==> config.mk <==
export PLATFORM = ihp-sg13g2
export DESIGN_NAME = mcp_ubus_master
export DESIGN_NICKNAME = d
export VERILOG_FILES = /design/src/rtl/mcp_pkg.sv /design/src/rtl/mcp_phase_gen.sv /design/src/rtl/mcp_ubus_master.sv
export SDC_FILE = /design/constraint.sdc
export NUM_CORES = 1
export LEC_CHECK = 0
export ABC_AREA = 1
export BUFFER_PORTS_ARGS = -buffer_cell sg13g2_buf_2
export CAP_MARGIN = 30
export CORE_MARGIN = 22
export CORE_UTILIZATION = 40
export CTS_CLUSTER_SIZE = 5
export DETAILED_ROUTE_END_ITERATION = 12
export PLACE_DENSITY_LB_ADDON = 0.2
export SETUP_SLACK_MARGIN = 0.5
export SYNTH_ARGS = -nofsm -noshare
export SYNTH_HDL_FRONTEND = slang
export SYNTH_HIERARCHICAL = 1
export SYNTH_SLANG_ARGS = --single-unit
==> constraint.sdc <==
create_clock -name pin_clk -period 2.5 [get_ports pin_clk]
set_input_delay 0.125 -clock pin_clk [delete_from_list [all_inputs] [get_ports pin_clk]]
set_output_delay 0.125 -clock pin_clk [all_outputs]
set_load 0.01 [all_outputs]
==> src/rtl/mcp_pkg.sv <==
// Shared definitions for the microinstruction bus master: state codes, bus line indices, default widths.
// No logic of its own; latency and backpressure are properties of the modules that import it.
package mcp_pkg;

    typedef logic [2:0] state_t;

    localparam logic [2:0] ST_IDLE = 3'd0;
    localparam logic [2:0] ST_C2   = 3'd1;
    localparam logic [2:0] ST_C3   = 3'd2;
    localparam logic [2:0] ST_C4   = 3'd3;
    localparam logic [2:0] ST_C1   = 3'd4;

    localparam int MB_INH   = 16;
    localparam int MB_PRE15 = 15;

    localparam int AW_DEF = 11;
    localparam int DW_DEF = 22;

    // Phase counter width; covers PHASE_CLKS up to 16.
    localparam int PCW = 4;

    // Returns {c4, c3, c2, c1} for a state code.
    function automatic logic [3:0] phase_onehot(input logic [2:0] s);
        case (s)
            ST_C1:   return 4'b0001;
            ST_C2:   return 4'b0010;
            ST_C3:   return 4'b0100;
            ST_C4:   return 4'b1000;
            default: return 4'b0000;
        endcase
    endfunction

endpackage

==> src/rtl/mcp_phase_gen.sv <==
// Microcycle sequencer: IDLE -> C2 -> C3 -> C4 -> C1, each phase PHASE_CLKS clocks, phase pins registered.
// Latency: start seen on an edge enters C2 on that edge; backpressure: start/cont are only honoured in IDLE / last C1 clock.
module mcp_phase_gen
    import mcp_pkg::*;
#(
    parameter int PHASE_CLKS = 2
) (
    input  logic       clk_i,
    input  logic       rst_ni,
    input  logic       start_i,
    input  logic       cont_i,
    output logic       c1_o,
    output logic       c2_o,
    output logic       c3_o,
    output logic       c4_o,
    output logic       last_clk_o,
    output logic [2:0] state_o,
    output logic [2:0] state_nxt_o
);

    logic [PCW-1:0] cnt_q, cnt_d;
    logic [2:0]     state_q, state_d;
    logic [3:0]     ph_q, ph_d;
    logic           last_clk;

    assign last_clk = (state_q != ST_IDLE) && (cnt_q == PCW'(PHASE_CLKS - 1));

    always_comb begin
        state_d = state_q;
        cnt_d   = cnt_q;
        if (state_q == ST_IDLE) begin
            cnt_d = '0;
            if (start_i) begin
                state_d = ST_C2;
            end
        end else if (last_clk) begin
            cnt_d = '0;
            case (state_q)
                ST_C2:   state_d = ST_C3;
                ST_C3:   state_d = ST_C4;
                ST_C4:   state_d = ST_C1;
                ST_C1:   state_d = cont_i ? ST_C2 : ST_IDLE;
                default: state_d = ST_IDLE;
            endcase
        end else begin
            cnt_d = cnt_q + PCW'(1);
        end
        // Phase pins come from flops fed by the next state so they never glitch.
        ph_d = phase_onehot(state_d);
    end

    always_ff @(posedge clk_i or negedge rst_ni) begin
        if (!rst_ni) begin
            state_q <= ST_IDLE;
            cnt_q   <= '0;
            ph_q    <= '0;
        end else begin
            state_q <= state_d;
            cnt_q   <= cnt_d;
            ph_q    <= ph_d;
        end
    end

    assign {c4_o, c3_o, c2_o, c1_o} = ph_q;
    assign last_clk_o  = last_clk;
    assign state_o     = state_q;
    assign state_nxt_o = state_d;

endmodule

==> src/rtl/mcp_ubus_master.sv <==
// Control-chip master of the active-low microinstruction bus: drives address in C2, inhibit in C3, captures at end of C1.
// Latency 4*PHASE_CLKS clocks from accept to mi_valid; req_ready only in IDLE or on the last C1 clock, mi_valid cannot be stalled.
module mcp_ubus_master
    import mcp_pkg::*;
#(
    parameter int PHASE_CLKS = 2,
    parameter int AW         = AW_DEF,
    parameter int DW         = DW_DEF
) (
    input  logic          pin_clk,
    input  logic          pin_rst_n,
    output logic          pin_c1,
    output logic          pin_c2,
    output logic          pin_c3,
    output logic          pin_c4,
    input  logic [DW-1:0] pin_m_in,
    output logic [DW-1:0] pin_m_dl,
    input  logic          req_valid,
    output logic          req_ready,
    input  logic [AW-1:0] req_addr,
    input  logic          req_inh,
    output logic          mi_valid,
    output logic [DW-1:0] mi_data,
    output logic [AW-1:0] mi_addr,
    output logic          busy
);

    logic [2:0]    state, state_nxt;
    logic          last_clk, in_idle, c1_last, accept;
    logic [AW-1:0] addr_q, addr_d;
    logic          inh_q, inh_d;
    logic [DW-1:0] dl_q, dl_d;
    logic          mi_vld_q;
    logic [DW-1:0] mi_data_q;
    logic [AW-1:0] mi_addr_q;

    assign in_idle   = (state == ST_IDLE);
    assign c1_last   = (state == ST_C1) && last_clk;
    assign req_ready = in_idle || c1_last;
    assign accept    = req_valid && req_ready;

    mcp_phase_gen #(
        .PHASE_CLKS(PHASE_CLKS)
    ) u_phase_gen (
        .clk_i      (pin_clk),
        .rst_ni     (pin_rst_n),
        .start_i    (accept && in_idle),
        .cont_i     (accept && c1_last),
        .c1_o       (pin_c1),
        .c2_o       (pin_c2),
        .c3_o       (pin_c3),
        .c4_o       (pin_c4),
        .last_clk_o (last_clk),
        .state_o    (state),
        .state_nxt_o(state_nxt)
    );

    assign addr_d = accept ? req_addr : addr_q;
    assign inh_d  = accept ? req_inh  : inh_q;

    // Drive enables are registered against the next state so they switch on the same edge as the phase pins.
    always_comb begin
        dl_d = '0;
        if (state_nxt == ST_C2) begin
            dl_d[AW-1:0] = addr_d;
        end
        if (state_nxt == ST_C3) begin
            dl_d[MB_INH] = inh_d;
        end
    end

    always_ff @(posedge pin_clk or negedge pin_rst_n) begin
        if (!pin_rst_n) begin
            addr_q    <= '0;
            inh_q     <= 1'b0;
            dl_q      <= '0;
            mi_vld_q  <= 1'b0;
            mi_data_q <= '0;
            mi_addr_q <= '0;
        end else begin
            addr_q   <= addr_d;
            inh_q    <= inh_d;
            dl_q     <= dl_d;
            mi_vld_q <= c1_last;
            // addr_q still holds this microcycle's address even when a new request lands on the same edge.
            if (c1_last) begin
                mi_data_q <= ~pin_m_in;
                mi_addr_q <= addr_q;
            end
        end
    end

    assign pin_m_dl = dl_q;
    assign mi_valid = mi_vld_q;
    assign mi_data  = mi_data_q;
    assign mi_addr  = mi_addr_q;
    assign busy     = !in_idle;

endmodule
==> results of run 1 <==
worst max-delay path, stage by stage (launching register included):
cell	delay, ps
dfrbpq_1	250
inv_4	50
nor2_2	70
nand2_2	80
nor2_2	100
nand2_1	70
inv_1	50
nand3_1	60
buf_1	150
inv_1	70
a21oi_1	70
nor2_1	70
nand2_1	70
nand2_2	60
inv_1	40
nor3_2	110
buf_1	150
nor2b_2	130
cells by family after synthesis:
| logic type | after synthesis | synth area share (%) |
|---|---|---|
| xor+xnor | 2 | 0.529 |
| simple gates | 139 | 22.6 |
| compound gates | 38 | 6.28 |
| buf+inv | 74 | 8.95 |
| flops | 69 | 61.5 |
| other cells | 1 | 0.132 |
routing by layer:
metal,GRT usage (%),wire length (microns)
Metal2,14.1,5760
Metal3,10.4,5320
Metal4,0,82
Metal5,0,0
synth_stat cells (all sizes together):
cell type,n
dfrbpq,69
a21oi,2
nand2,83
o21ai,36
xor2,1
xnor2,1
nor2b,21
nand3,19
nor2,11
inv,53
and3,1
tielo,1
nor3,4
buf,21
metrics by stage:
stage	total power [mW]	setup WS [ps]
5_1_grt	4.49	570
4_1_cts	4.29	585
2_1_floorplan	2.98	844
6_report	4.25	725
3_5_place_dp	3.45	435
3_3_place_gp	3.43	552
what timing repair did:
item	in CTS	in global routing
pin swaps	0	1
hold endpoints to repair	22	0
gates resized for setup	1	0
setup endpoints to repair	6	6
hold buffers	22	0
setup buffers	0	1
report_power, final:
part	switching, mW	total, mW	internal, mW
sequential	0.142	2.24	2.10
combinational	0.640	1.20	0.564
clock	0.306	0.801	0.495
area by class of cell:
class,count,area [sq um]
multi-input combinational,179,1620
fill,733,6050
clock buffer,17,392
sequential,69,3380
tie,10,72.6
clock inverter,11,59.9
inverter,53,301
timing repair buffer,137,1350
state kept, by name, indices dropped and copies added, names as in the netlist:
signal / flops
addr_q: 11
inh_q: 1
mi_addr: 11
mi_data: 22
mi_valid: 1
pin_m_dl: 12
u_phase_gen/cnt_q: 4
u_phase_gen/ph_q: 4
u_phase_gen/state_o: 3
path summary, 6_finish.rpt:
kind / from / endpoint / slack (ps) / cells after the start
worst max-delay path: u_phase_gen/cnt_q[0]$_DFF_PN0_ / pin_m_dl[4]$_DFF_PN0_ / 720 / 17
worst min-delay path: req_addr[8] / pin_m_dl[8]$_DFF_PN0_ / 30 / 5
worst max register to register: u_phase_gen/cnt_q[0]$_DFF_PN0_ / pin_m_dl[4]$_DFF_PN0_ / 720 / 17
worst min register to register: mi_addr[1]$_DFFE_PN0P_ / mi_addr[1]$_DFFE_PN0P_ / 290 / 2
max in group asynchronous: pin_rst_n / pin_m_dl[4]$_DFF_PN0_ / 1710 / 4
min in group asynchronous: pin_rst_n / u_phase_gen/state_o[0]$_DFF_PN0_ / 40 / 1
==> results.ini, run 1 <==
[outcome]
status=complete, but fails checks
violations=fanout limit

[detailed_routing]
wl_per_cell_microns=23.5
drc=0
num_vias=2421
drt_first_pass_iters=4
first_iter_violations=87
ant_nets=0
viasPerCell=5.09
wl_microns=11200

[yosys]
avgSynthCellArea_sq_um=17.0
synth_top_cell_by_area=dfrbpq_1
synth_warnings=4
ys_types=23
ys_seq_area_share_pct=61.5
synth.top_cell.area_share_pct=61.5
synth-seq-cells=69
synth_area_leaders=dfrbpq_1 (62%), nand2_1 (7.9%), o21ai_1 (5.9%)
synth_cells=323
synth_area_sq_mm=0.00549

[grt]
grt_antenna_before_repair=0
grt_pass1_wl_microns=17100
grt_usage_pct=6.01
grt_max_degree=17
grt_pass1_vias=2599
grt-ovfl-total=0

[timing]
drv_fanout=1
max_slew_margin_pct=88.3
fin_crit_ps=1780
fin_setup_tns_ps=0
period_share_pct=71.0
holdWs_ps=31.5
fmax_ghz=0.563
fin_worst_skew_ps=4.13
hold_violations=0
slew_viol_final=0
tightest_slew_ps=293
rsz0062_at_grt=no
setup_viol=0

[cts]
root_buffer=buf_4
clk_latency_ps=330
cts_max_level=4
clock_sinks=69
numCtsBuffers=17
cts.path.max_buffers=2
path_clk_slew_ps=30
tritoncts=done

[final_layout]
final_nets=504
most-common-layout-cells=buf_2 (88), dfrbpq_1 (69), nand2_1 (60)
drive_gt1_share_pct=31.5
final_util_pct=54.3
mostFrequentLayoutCell=buf_2
antenna_cells=0
final_cell_count_no_fill=476
final_area_sq_mm=0.00718
area.growth.synth_to_final_pct=30.7

[place]
finalWeightedCongestion=0.570
hpwl_microns=8450
dpl_cell_area_sq_mm=0.00635
port-buffer-count=88
dp_cells=425

[worst_setup_path]
crit_required_ps=2710
cp-end-kind=register
crit_type=register to register
cp.arrival_ps=1990
cp-start-kind=register
path_max_fanout=8

[floorplan]
pin_count=99
core_area_sq_mm=0.0132
dieArea_sq_mm=0.0260
nWellTaps=0
row_count=30
fp.dieH_microns=161
start_util_pct=41.5
die_w_microns=161

[power_and_ir_drop]
leakage_nw=429
ir_drop_mv=9.33
power_density_mw_per_mm2=592

[flow_run]
cap_violations=0

[hold_path]
hold_path.class=primary input to register

(Power assumes the default switching activity.)
==> run 2: changes to the inputs <==
- clock period: 2.5 -> 1.5 ns (I/O delays scaled with it)
==> run 2 against run 1 <==
  * The run ends with fanout limit, setup timing unresolved
  * Critical endpoint is now pin_m_dl[6]$_DFF_PN0_
  * Sequential power rose by 67%
  * Largest power group unchanged
  * Critical path type unchanged
  * Worst setup slack got worse by 750 ps
  * Power rose by 86%
==> results.ini, run 2 (same netlist as run 1, synthesis figures left out) <==
[timing]
tightest_slew_ps=239
fin_worst_skew_ps=4.43
fmax_ghz=0.656
fin_setup_tns_ps=-211
slew_viol_final=0
drv_fanout=1
rsz0062_at_grt=yes
fin_ws_ps=-25.1
fin_crit_ps=1530
period_share_pct=102
setup_viol=16
holdWs_ps=221
max_slew_margin_pct=90.5
hold_violations=0

[grt]
grt_antenna_before_repair=0
grt_pass1_vias=2905
grt_max_degree=17
grt-ovfl-total=0
grt_pass1_wl_microns=19100
grt_usage_pct=6.71

[cts]
numCtsBuffers=17
clk_latency_ps=330
clock_sinks=69
tritoncts=done
cts.path.max_buffers=2
path_clk_slew_ps=30
cts_max_level=4
root_buffer=buf_4

[place]
hpwl_microns=8750
finalWeightedCongestion=0.549
dpl_worst_slack_ps=-3.06
port-buffer-count=88

[floorplan]
start_util_pct=41.5
die_w_microns=161
pin_count=99
dieArea_sq_mm=0.0260
core_area_sq_mm=0.0132
fp.dieH_microns=161
row_count=30
nWellTaps=0

[worst_setup_path]
cp-end-kind=register
cp.arrival_ps=1750
path_max_fanout=7
rr_startpoint=u_phase_gen/cnt_q[0]$_DFF_PN0_
r2r-end=pin_m_dl[6]$_DFF_PN0_
crit_type=register to register
reg2reg_slack_ps=-30
crit_required_ps=1720
cp-start-kind=register
worst-r2r-cell-count=17

[detailed_routing]
drt_first_pass_iters=4
viasPerCell=4.99
first_iter_violations=127
wl_per_cell_microns=24.0
num_vias=2781
wl_microns=13400
ant_nets=0
drc=0

[final_layout]
n_fill_cell=601
most-common-layout-cells=buf_2 (98), dfrbpq_1 (65), buf_1 (56)
antenna_cells=0
drive_gt1_share_pct=41.3
largest_reg_flops=22
area.growth.synth_to_final_pct=60.4
mostFrequentLayoutCell=buf_2
final_nets=581

[hold_path]
holdPathStages=7
hold_path.class=primary input to register
holdPathEnd=u_phase_gen/ph_q[2]$_DFF_PN0_
hold_start=req_valid

[outcome]
status=complete, but fails checks
violations=fanout limit, setup timing

[flow_run]
cap_violations=0

[power_and_ir_drop]
power_density_mw_per_mm2=896
ir_drop_mv=15.0
leakage_nw=370

==> run 2: cell count changes in the layout (fill, tap and decap cells not counted), sizes merged <==
cell and delta:
buf +68, dlygate4sd3 +13
==> run 2: metal layers <==
layer | track usage (%) | part of all wire, % | routed length (microns) | up-vias
Metal1 | - | - | - | 1481
Metal2 | 16.2 | 54 | 7240 | 1253
Metal3 | 11.2 | 43 | 5810 | 47
Metal4 | 0 | 2.3 | 308 | 0
Metal5 | 0 | 0 | 0 | -
==> run 2: report_power, final <==
group	switching (mW)	internal [mW]	total, mW
Sequential	0.221	3.51	3.73
Combinational	1.34	1.43	2.77
Clock	0.530	0.855	1.38
Total	2.09	5.80	7.89
==> run 2: repair_timing <==
item	in CTS	in global routing
gates resized for setup	55	60
pin swaps	13	21
endpoints found under the setup margin	65	65
hold buffers	34	1
setup buffers	39	13
endpoints found under the hold margin	46	2
==> run 2: cell type report <==
class	count	area (sq um)	share of cell area [%]
inverters	53	332	3.77
clock buffers	21	421	4.78
flip-flops and latches	69	3390	38.5
repair buffers	214	2830	32.1
tie cells	10	72.6	0.824
multi-input cells	179	1710	19.4
clock inverters	11	59.9	0.680
==> run 2: how the worst max path moves through the flow <==
stage | depth (start not counted) | start | endpoint | slack, ps
finish | 17 | u_phase_gen/cnt_q[0]$_DFF_PN0_ | pin_m_dl[6]$_DFF_PN0_ | -30
detailed placement | 15 | u_phase_gen/cnt_q[2]$_DFF_PN0_ | pin_m_dl[3]$_DFF_PN0_ | -3
floorplan | 17 | u_phase_gen/cnt_q[0]$_DFF_PN0_ | pin_m_dl[1]$_DFF_PN0_ | -50
global placement | 16 | u_phase_gen/cnt_q[0]$_DFF_PN0_ | pin_m_dl[7]$_DFF_PN0_ | 70
global route | 17 | u_phase_gen/cnt_q[0]$_DFF_PN0_ | addr_q[6]$_DFF_PN0_ | -150
CTS | 16 | u_phase_gen/cnt_q[0]$_DFF_PN0_ | pin_m_dl[3]$_DFF_PN0_ | 120
==> run 2: per-stage QoR <==
step                total power [mW]  instances  util, %  cell area, sq um
floorplan                       5.01        332        -              5610
detailed placement              5.89        438     49.2              6510
CTS                             7.63        543     61.9              8190
global route                    8.31        557     66.6              8810
finish                          7.89        557     66.6              8810
global placement                5.85        437     49.1              6500
==> run 2: worst max-delay path, cell delays in order, from the launching register on <==
cell and delay [ps]:
dfrbpq_2 200, inv_4 30, nor2_2 60, nand2_2 60, nor2_2 80, nand2_2 60
inv_2 30, nand3_1 160, buf_1 120, buf_1 70, buf_1 60, buf_2 80
buf_8 80, nand2_2 80, buf_8 120, nand2_2 50, nand2_2 50, nor2b_2 30
